==> src/rtl/anc_lms_core.sv <==
// Adaptive LMS FIR core: each accepted (reference, error) pair yields one anti-noise
// sample, then a weight-update pass; a single signed multiplier is shared by all taps.
module anc_lms_core #(
   parameter int TAPS = 16,
   parameter int DW   = 16,
   parameter int AW   = 40
) (
   input  logic                 S_AXI_ACLK,
   input  logic                 S_AXI_ARESETN,
   input  logic [31:0]          ctrl_port,
   input  logic [31:0]          aux_port,
   input  logic                 in_valid,
   input  logic signed [DW-1:0] ref_in,
   input  logic signed [DW-1:0] err_in,
   output logic signed [DW-1:0] y_out,
   output logic                 out_valid,
   output logic                 busy,
   output logic [15:0]          overrun_cnt
);
   localparam int KW   = $clog2(TAPS);
   localparam int PW   = 2 * DW;
   localparam int FRAC = DW - 1;
   localparam logic [KW-1:0]        K_LAST  = KW'(TAPS - 1);
   localparam logic signed [AW-1:0] SAT_MAX = {{(AW-DW+1){1'b0}}, {(DW-1){1'b1}}};
   localparam logic signed [AW-1:0] SAT_MIN = {{(AW-DW+1){1'b1}}, {(DW-1){1'b0}}};
   localparam logic signed [DW-1:0] ZERO_DW = {DW{1'b0}};

   typedef enum logic [1:0] {
      IDLE   = 2'd0,
      FILTER = 2'd1,
      OUTPUT = 2'd2,
      UPDATE = 2'd3
   } state_t;

   // Clamp a wide signed value into the DW-bit signed range; nothing ever wraps.
   function automatic logic signed [DW-1:0] sat_dw(input logic signed [AW-1:0] v);
      logic signed [DW-1:0] r;
      if (v > SAT_MAX) begin
         r = SAT_MAX[DW-1:0];
      end else if (v < SAT_MIN) begin
         r = SAT_MIN[DW-1:0];
      end else begin
         r = v[DW-1:0];
      end
      return r;
   endfunction

   state_t               state_r;
   logic signed [DW-1:0] x_r [TAPS];
   logic signed [DW-1:0] w_r [TAPS];
   logic signed [DW-1:0] e_l_r;
   logic signed [AW-1:0] acc_r;
   logic [KW-1:0]        k_r;
   logic signed [DW-1:0] y_r;
   logic                 out_valid_r;
   logic                 busy_r;
   logic [15:0]          overrun_r;

   logic                 enable_s;
   logic                 clear_s;
   logic                 freeze_s;
   logic [3:0]           mu_shift_s;
   logic signed [DW-1:0] gain_s;
   logic                 unused_s;
   logic signed [DW-1:0] op_a_s;
   logic signed [DW-1:0] op_b_s;
   logic signed [PW-1:0] prod_s;
   logic signed [AW-1:0] prod_ext_s;
   logic signed [DW-1:0] acc_q_s;
   logic signed [DW-1:0] y_next_s;
   logic [5:0]           upd_sh_s;
   logic signed [DW-1:0] w_next_s;

   assign enable_s   = ctrl_port[0];
   assign clear_s    = ctrl_port[1];
   assign freeze_s   = ctrl_port[2];
   assign mu_shift_s = ctrl_port[7:4];
   assign gain_s     = DW'($signed(aux_port[15:0]));
   assign unused_s   = ^{ctrl_port[31:8], ctrl_port[3], aux_port[31:16]};

   // Operand selection for the single shared multiplier, by phase.
   always_comb begin
      op_a_s = ZERO_DW;
      op_b_s = ZERO_DW;
      case (state_r)
         FILTER: begin
            op_a_s = w_r[k_r];
            op_b_s = x_r[k_r];
         end
         OUTPUT: begin
            op_a_s = acc_q_s;
            op_b_s = gain_s;
         end
         UPDATE: begin
            op_a_s = e_l_r;
            op_b_s = x_r[k_r];
         end
         default: begin
            op_a_s = ZERO_DW;
            op_b_s = ZERO_DW;
         end
      endcase
   end

   assign prod_s     = PW'(op_a_s) * PW'(op_b_s);
   assign prod_ext_s = AW'(prod_s);
   assign acc_q_s    = sat_dw(acc_r >>> FRAC);
   assign y_next_s   = sat_dw(prod_ext_s >>> FRAC);
   assign upd_sh_s   = 6'(FRAC) + {2'b00, mu_shift_s};
   assign w_next_s   = sat_dw(AW'(w_r[k_r]) + (prod_ext_s >>> upd_sh_s));

   // Sequencer: IDLE -> FILTER (TAPS MACs) -> OUTPUT -> UPDATE (TAPS weight writes).
   always_ff @(posedge S_AXI_ACLK) begin
      if (!S_AXI_ARESETN) begin
         state_r     <= IDLE;
         for (int i = 0; i < TAPS; i++) begin
            x_r[i] <= ZERO_DW;
            w_r[i] <= ZERO_DW;
         end
         e_l_r       <= ZERO_DW;
         acc_r       <= {AW{1'b0}};
         k_r         <= {KW{1'b0}};
         y_r         <= ZERO_DW;
         out_valid_r <= 1'b0;
         busy_r      <= 1'b0;
         overrun_r   <= 16'h0000;
      end else begin
         out_valid_r <= 1'b0;
         if (in_valid && (state_r != IDLE) && (overrun_r != 16'hFFFF)) begin
            overrun_r <= overrun_r + 16'h0001;
         end else begin
            overrun_r <= overrun_r;
         end
         case (state_r)
            IDLE: begin
               if (clear_s) begin
                  for (int i = 0; i < TAPS; i++) begin
                     x_r[i] <= ZERO_DW;
                     w_r[i] <= ZERO_DW;
                  end
               end else if (in_valid && enable_s) begin
                  for (int i = TAPS - 1; i > 0; i--) begin
                     x_r[i] <= x_r[i-1];
                  end
                  x_r[0]  <= ref_in;
                  e_l_r   <= err_in;
                  acc_r   <= {AW{1'b0}};
                  k_r     <= {KW{1'b0}};
                  state_r <= FILTER;
                  busy_r  <= 1'b1;
               end else if (in_valid) begin
                  // Disabled: answer with silence, leave the delay line alone.
                  y_r         <= ZERO_DW;
                  out_valid_r <= 1'b1;
               end else begin
                  state_r <= IDLE;
               end
            end
            FILTER: begin
               acc_r <= acc_r + prod_ext_s;
               k_r   <= k_r + KW'(1);
               if (k_r == K_LAST) begin
                  state_r <= OUTPUT;
               end else begin
                  state_r <= FILTER;
               end
            end
            OUTPUT: begin
               y_r         <= y_next_s;
               out_valid_r <= 1'b1;
               k_r         <= {KW{1'b0}};
               if (freeze_s) begin
                  state_r <= IDLE;
                  busy_r  <= 1'b0;
               end else begin
                  state_r <= UPDATE;
               end
            end
            UPDATE: begin
               w_r[k_r] <= w_next_s;
               k_r      <= k_r + KW'(1);
               if (k_r == K_LAST) begin
                  state_r <= IDLE;
                  busy_r  <= 1'b0;
               end else begin
                  state_r <= UPDATE;
               end
            end
            default: begin
               state_r <= IDLE;
               busy_r  <= 1'b0;
            end
         endcase
      end
   end

   assign y_out       = y_r;
   assign out_valid   = out_valid_r;
   assign busy        = busy_r;
   assign overrun_cnt = overrun_r;

endmodule

==> config.mk <==
export PLATFORM = asap7
export DESIGN_NAME = anc_lms_core
export DESIGN_NICKNAME = d
export VERILOG_FILES = /design/src/rtl/anc_lms_core.sv
export SDC_FILE = /design/constraint.sdc
export NUM_CORES = 2
export LEC_CHECK = 0
export ABC_AREA = 1
export ABC_CLOCK_PERIOD_IN_PS = 1680
export BUFFER_PORTS_ARGS = -buffer_cell BUFx4_ASAP7_75t_R
export CORE_ASPECT_RATIO = 2
export CORE_UTILIZATION = 60
export CORNER = BC
export CTS_CLUSTER_DIAMETER = 20
export DETAILED_ROUTE_END_ITERATION = 10
export MAX_ROUTING_LAYER = M5
export PLACE_DENSITY = 0.87
export SLEW_MARGIN = 20
export SYNTH_ARGS = -nofsm -noshare
export SYNTH_HDL_FRONTEND = slang
export SYNTH_SLANG_ARGS = --single-unit
==> constraint.sdc <==
# times in ps, capacitances in fF
create_clock -name S_AXI_ACLK -period 1680 [get_ports S_AXI_ACLK]
set_input_delay 420 -clock S_AXI_ACLK [delete_from_list [all_inputs] [get_ports S_AXI_ACLK]]
set_output_delay 420 -clock S_AXI_ACLK [all_outputs]
set_load 2 [all_outputs]
Word-level counts from Yosys, hierarchy flattened

Memory sizes are Yosys's and may differ from the RTL's. A register that Yosys moved wholly into a read port is not among the register bits.
Cells that the tools add are included.

Bits in registers: 96
Memory bits (writable): 512
Input port bits: 99
Output and inout bits: 34
Memories kept: 2

Add/subtract/negate cells: 5
Multiply operators: 1
Magnitude comparators: 6
Equal/unequal tests: 12
Shift-type cells: 1
Muxes and demuxes: 102
Bitwise logic cells: 49
Reductions and logical operators: 16

Memory list:

| memory | words | bits a word | read ports | clocked after Yosys merged registers in | write ports | line | RTL |
|---|---|---|---|---|---|---|---|
| w_r    | 16    | 16          | 1          | 1                                       | 16          | 50   | `logic signed [DW-1:0] w_r [TAPS];` |
| x_r    | 16    | 16          | 16         | 1                                       | 16          | 49   | `logic signed [DW-1:0] x_r [TAPS];` |

Operator list:

| cell                                                            | count |
|---|---|
| two-way mux 16 bit                                              | 58 |
| two-way mux 40 bit                                              | 2 |
| case mux 40 bit (2 select lines)                                | 1 |
| case mux 16 bit (2 select lines)                                | 2 |
| OR 1 bit                                                        | 48 |
| case mux 16 bit (3 select lines)                                | 1 |
| adder 16 x 40 -> 40 bit                                         | 1 |
| adder 40 x 32 -> 40 bit                                         | 1 |
| greater-than comparator 40 x 16 -> 1 bit, second input constant | 1 |
| less-than comparator 40 x 16 -> 1 bit, second input constant    | 1 |
| >>> shifter 32 x 5 -> 40 bit                                    | 1 |
| multiplier 16 x 16 -> 32 bit                                    | 1 |
| two-way mux 4 bit                                               | 7 |
| greater-than comparator 25 x 16 -> 1 bit, second input constant | 1 |
| less-than comparator 25 x 16 -> 1 bit, second input constant    | 1 |
| two-way mux 1 bit                                               | 21 |
| greater-than comparator 17 x 16 -> 1 bit, second input constant | 1 |
| less-than comparator 17 x 16 -> 1 bit, second input constant    | 1 |
| adder 16 x 1 -> 16 bit, second input constant                   | 1 |
| != test 16 bit, second input constant                           | 1 |
| OR reduction 16 bit                                             | 1 |
| two-way mux 2 bit                                               | 6 |
| != test 2 bit, second input constant                            | 6 |
| case mux 4 bit (3 select lines)                                 | 1 |
| other kinds (19)                                                | 26 |

Depth between registers and ports, before layout

Depth in word-level cells: 11
Mapped depth: 72
Mapped depth without buffers: 65

Worst setup path before layout

No wires, ideal clock.

Path kind: input to register
Start: input aux_port[1]
End: memory w_r[0][10]
Setup time: 11.1 ps
Arrival: 1469.4 ps
Data required time: 1668.9 ps
Slack: 199.4 ps
Stages: 52
Cells stage by stage: NAND2x1 -> OAI21x1 -> BUFx2 -> INVx1 -> NOR2x1 -> FAx1 -> INVx1 -> FAx1 -> XOR2x2 -> XOR2x2 -> FAx1 -> INVx1 -> FAx1 -> NOR2x1 -> AOI21x1 -> INVx1 -> OAI21x1 -> OA211x2 -> (+16 left out) -> XOR2x2 -> NAND3x1 -> INVx1 -> NAND2x1 -> NOR2x1 -> NAND2x1 -> NAND2x1 -> AO21x1 -> INVx1 -> FAx1 -> OR4x1 -> OR5x1 -> AOI21x1 -> AOI21x1 -> BUFx6f -> AOI21x1 -> BUFx6f -> OAI21x1

RTL lines:

| what               | line | RTL |
|---|---|---|
| start: declaration | 11   | `input logic [31:0] aux_port,` |
| end: declaration   | 50   |  |

==> results.toml <==
[yosys]
synthesis.area_um2 = 647.9
synthCells = 5524
seq_area_frac_synth_pct = 27.54
syn_nets = 5868
ys.flop_type = "DFFHQNx1"
async_flop_share_pct = 0
avgSynthCellArea_um2 = 0.1173
yosysUniqueCellTypes = 47
synth-seq-cells = 612
synth_warnings = 1

[finish]
multiInputGateArea_um2 = 399.1
most-common-layout-cells = "INVx1 (902), AO21x1 (645), DFFHQNx1 (609)"
n_antenna_cell = 0
final_common_cell = "INVx1"
design_area_um2 = 659.3
syn2layout_area_growth_pct = 1.764
nNetsFinal = 5664
post-route-util_pct = 61.64
n_fill_cell = 5169
seq_area_um2 = 178.5
final_layout_size_suffix_gt1_share_pct = 16.78

[critical_path]
required_ps = 1743
cp.arrival_ps = 1669
max_stage_delay_ps = 90
cp-start-kind = "primary input"
crit_type = "in -> reg"
cp-end-kind = "flip-flop"
r2r_cells = 55
cpMaxStageDelayCell = "AOI21x1"
r2r-end = "w_r[2][11]"
crit_cells = 47
rrSetupSlack_ps = 81
cp_max_fo = 16
cp.buffers_inverters = 7
cp_top_family = "compound AO/OA/AOI/OAI gates"

[clock_network]
cts_resized = 0
post_cts.repair.setup_buffers = 0
clock_sinks = 612
cts_tree = "built"
path_clk_slew_ps = 17
ctsRootBufferMaster = "BUFx16f"
ctsHoldBuffers = 0
clock_latency_ps = 75
cts_buffers = 27
htree_levels = 1
ctsLongestPathBuffers = 3

[sta]
slew_violations = 26
tns_ps = 0
fin_crit_ps = 1606
worst_slew_pin_slew_ps = 341.5
hold_slack_ps = 32.43
slew_headroom_pct = -6.714
fin_crit_sh_pct = 95.59
skew_ps = 10.26
fmax_mhz = 622.7
rsz0062_at_grt = "false"
setup_viol = 0
hold_viol_final = 0

[min_path]
min-delay-start = "x_r[11][10]"
hold_end = "x_r[12][10]"
holdPathStages = 1
hp-class = "reg -> reg"

[place]
dp_hpwl_mm = 10.57
io_buffers = 91
gp_congestion = 0.7100
postPlaceCellArea_um2 = 643.3

[route]
wl_per_cell_um = 2.537
drtPass1Iterations = 4
drt_wl_total_mm = 14.41
drc_errors = 0
antenna_left = 0
vias_per_cell = 8.158
drt-initial-drc-count = 1345
vias = 46350

[global_route]
grt.overflow.total = 0
grt_max_degree = 168
grt.total_usage_pct = 18.16
first_global_vias = 43730
grt_pass1_wl_mm = 22.35

[outcome]
violations = "slew limit"
status = "complete, but fails checks"

[power]
pwr_density_cell_mw_per_mm2 = 1706
cellLeakagePower_nw = 448.5
ir_worst_vdd_mv = 1.236
p_total_mw = 1.125

[floorplanning]
die_w_um = 25.24
die_area_mm2 = 0.001223
core-area_mm2 = 0.001070
rows = 171
initial_core_util_pct = 60.57
io_pins = 133
die-height_um = 48.47

[run]
cap_violations = 0
-- flip-flops by register name, summed over array words and instances (netlist names), named ones only --
name,count
w_r,256
busy,1
k_r,4
overrun_cnt,16
x_r,256
state_r,2
e_l_r,16
y_out,16
acc_r,40
out_valid,1
-- cell usage after synthesis (5+ instances only) --
cell	count	area [um2]
NOR3x1	13	2.085
XNOR2x2	24	3.849
NAND3x1	28	4.491
AO32x1	204	23.79
MAJx2	13	1.706
FAx1	245	50.01
AO22x1	38	4.986
AO221x1	15	2.187
AOI21x1	258	30.09
OA211x2	5	0.5832
INVx2	8	0.4666
NAND2x2	8	1.166
AND3x1	83	7.261
BUFx4f	6	0.6998
BUFx6f	16	2.333
AOI211x1	5	0.8748
OR4x1	235	23.98
NOR2x2	8	1.166
OA21x2	149	15.21
AO21x1	645	56.42
BUFx2	335	24.42
OR2x2	16	1.400
XOR2x2	161	25.82
NAND2x1	291	25.46
AND2x2	280	24.49
OAI22x1	10	1.458
INVx1	907	39.67
OA22x2	8	1.166
DFFHQNx1	612	178.5
NOR2x1	430	37.62
OAI21x1	419	48.87
BUFx3	19	1.662
AOI22x1	7	1.021
-- layout make-up --
cell class | count | area share (%)
tap | 342 | 1.513
clock buffer | 36 | 2.072
timing repair buffer | 150 | 2.364
sequential | 612 | 27.08
inverter | 919 | 6.154
multi-input combinational | 3610 | 60.53
clock inverter | 12 | 0.2853
-- per-stage QoR --
| stage | instances | setup slack, ps |
|---|---|---|
| 2_1_floorplan | 5524 | 199.4 |
| 4_1_cts | 5679 | 104.3 |
| 6_report | 5681 | 74.05 |
| 5_1_grt | 5681 | 48.75 |
| 3_3_place_gp | 5630 | 36.48 |
| 3_5_place_dp | 5631 | 21.54 |
-- metal layers --
layer  vias up  track usage [%]  wire length [um]
M7           -                -                 0
M6           0                -                 0
M5           0            3.700               580
M4         304            1.722              1459
M3        3149            35.00              8547
M2       25600            25.89              3823
M1       17300                -                 -
-- worst max-delay path by stage --
stage,startpoint,to,slack (ps)
finish,aux_port[12],w_r[2][11],74
CTS,aux_port[4],w_r[2][11],104
global route,aux_port[4],w_r[15][11],49
floorplan,aux_port[1],w_r[0][10],199
global placement,aux_port[4],w_r[4][9],36
detailed placement,aux_port[4],w_r[0][9],22
-- kinds of logic after synthesis --
group	count (synthesis)	synth area share, %
simple gates	1402	20.14
buf+inv	1302	10.90
fa+ha+maj	258	7.982
compound gates	1765	28.86
flops	612	27.54
xor+xnor	185	4.580
-- where the power goes --
| group | leakage, nW | total (mW) | switching (mW) | internal [mW] |
|---|---|---|---|---|
| clock network | 15.1 | 0.448 | 0.198 | 0.250 |
| logic | 332 | 0.121 | 0.0827 | 0.0377 |
| registers | 101 | 0.555 | 0.00346 | 0.552 |
(Power assumes the default switching activity.)
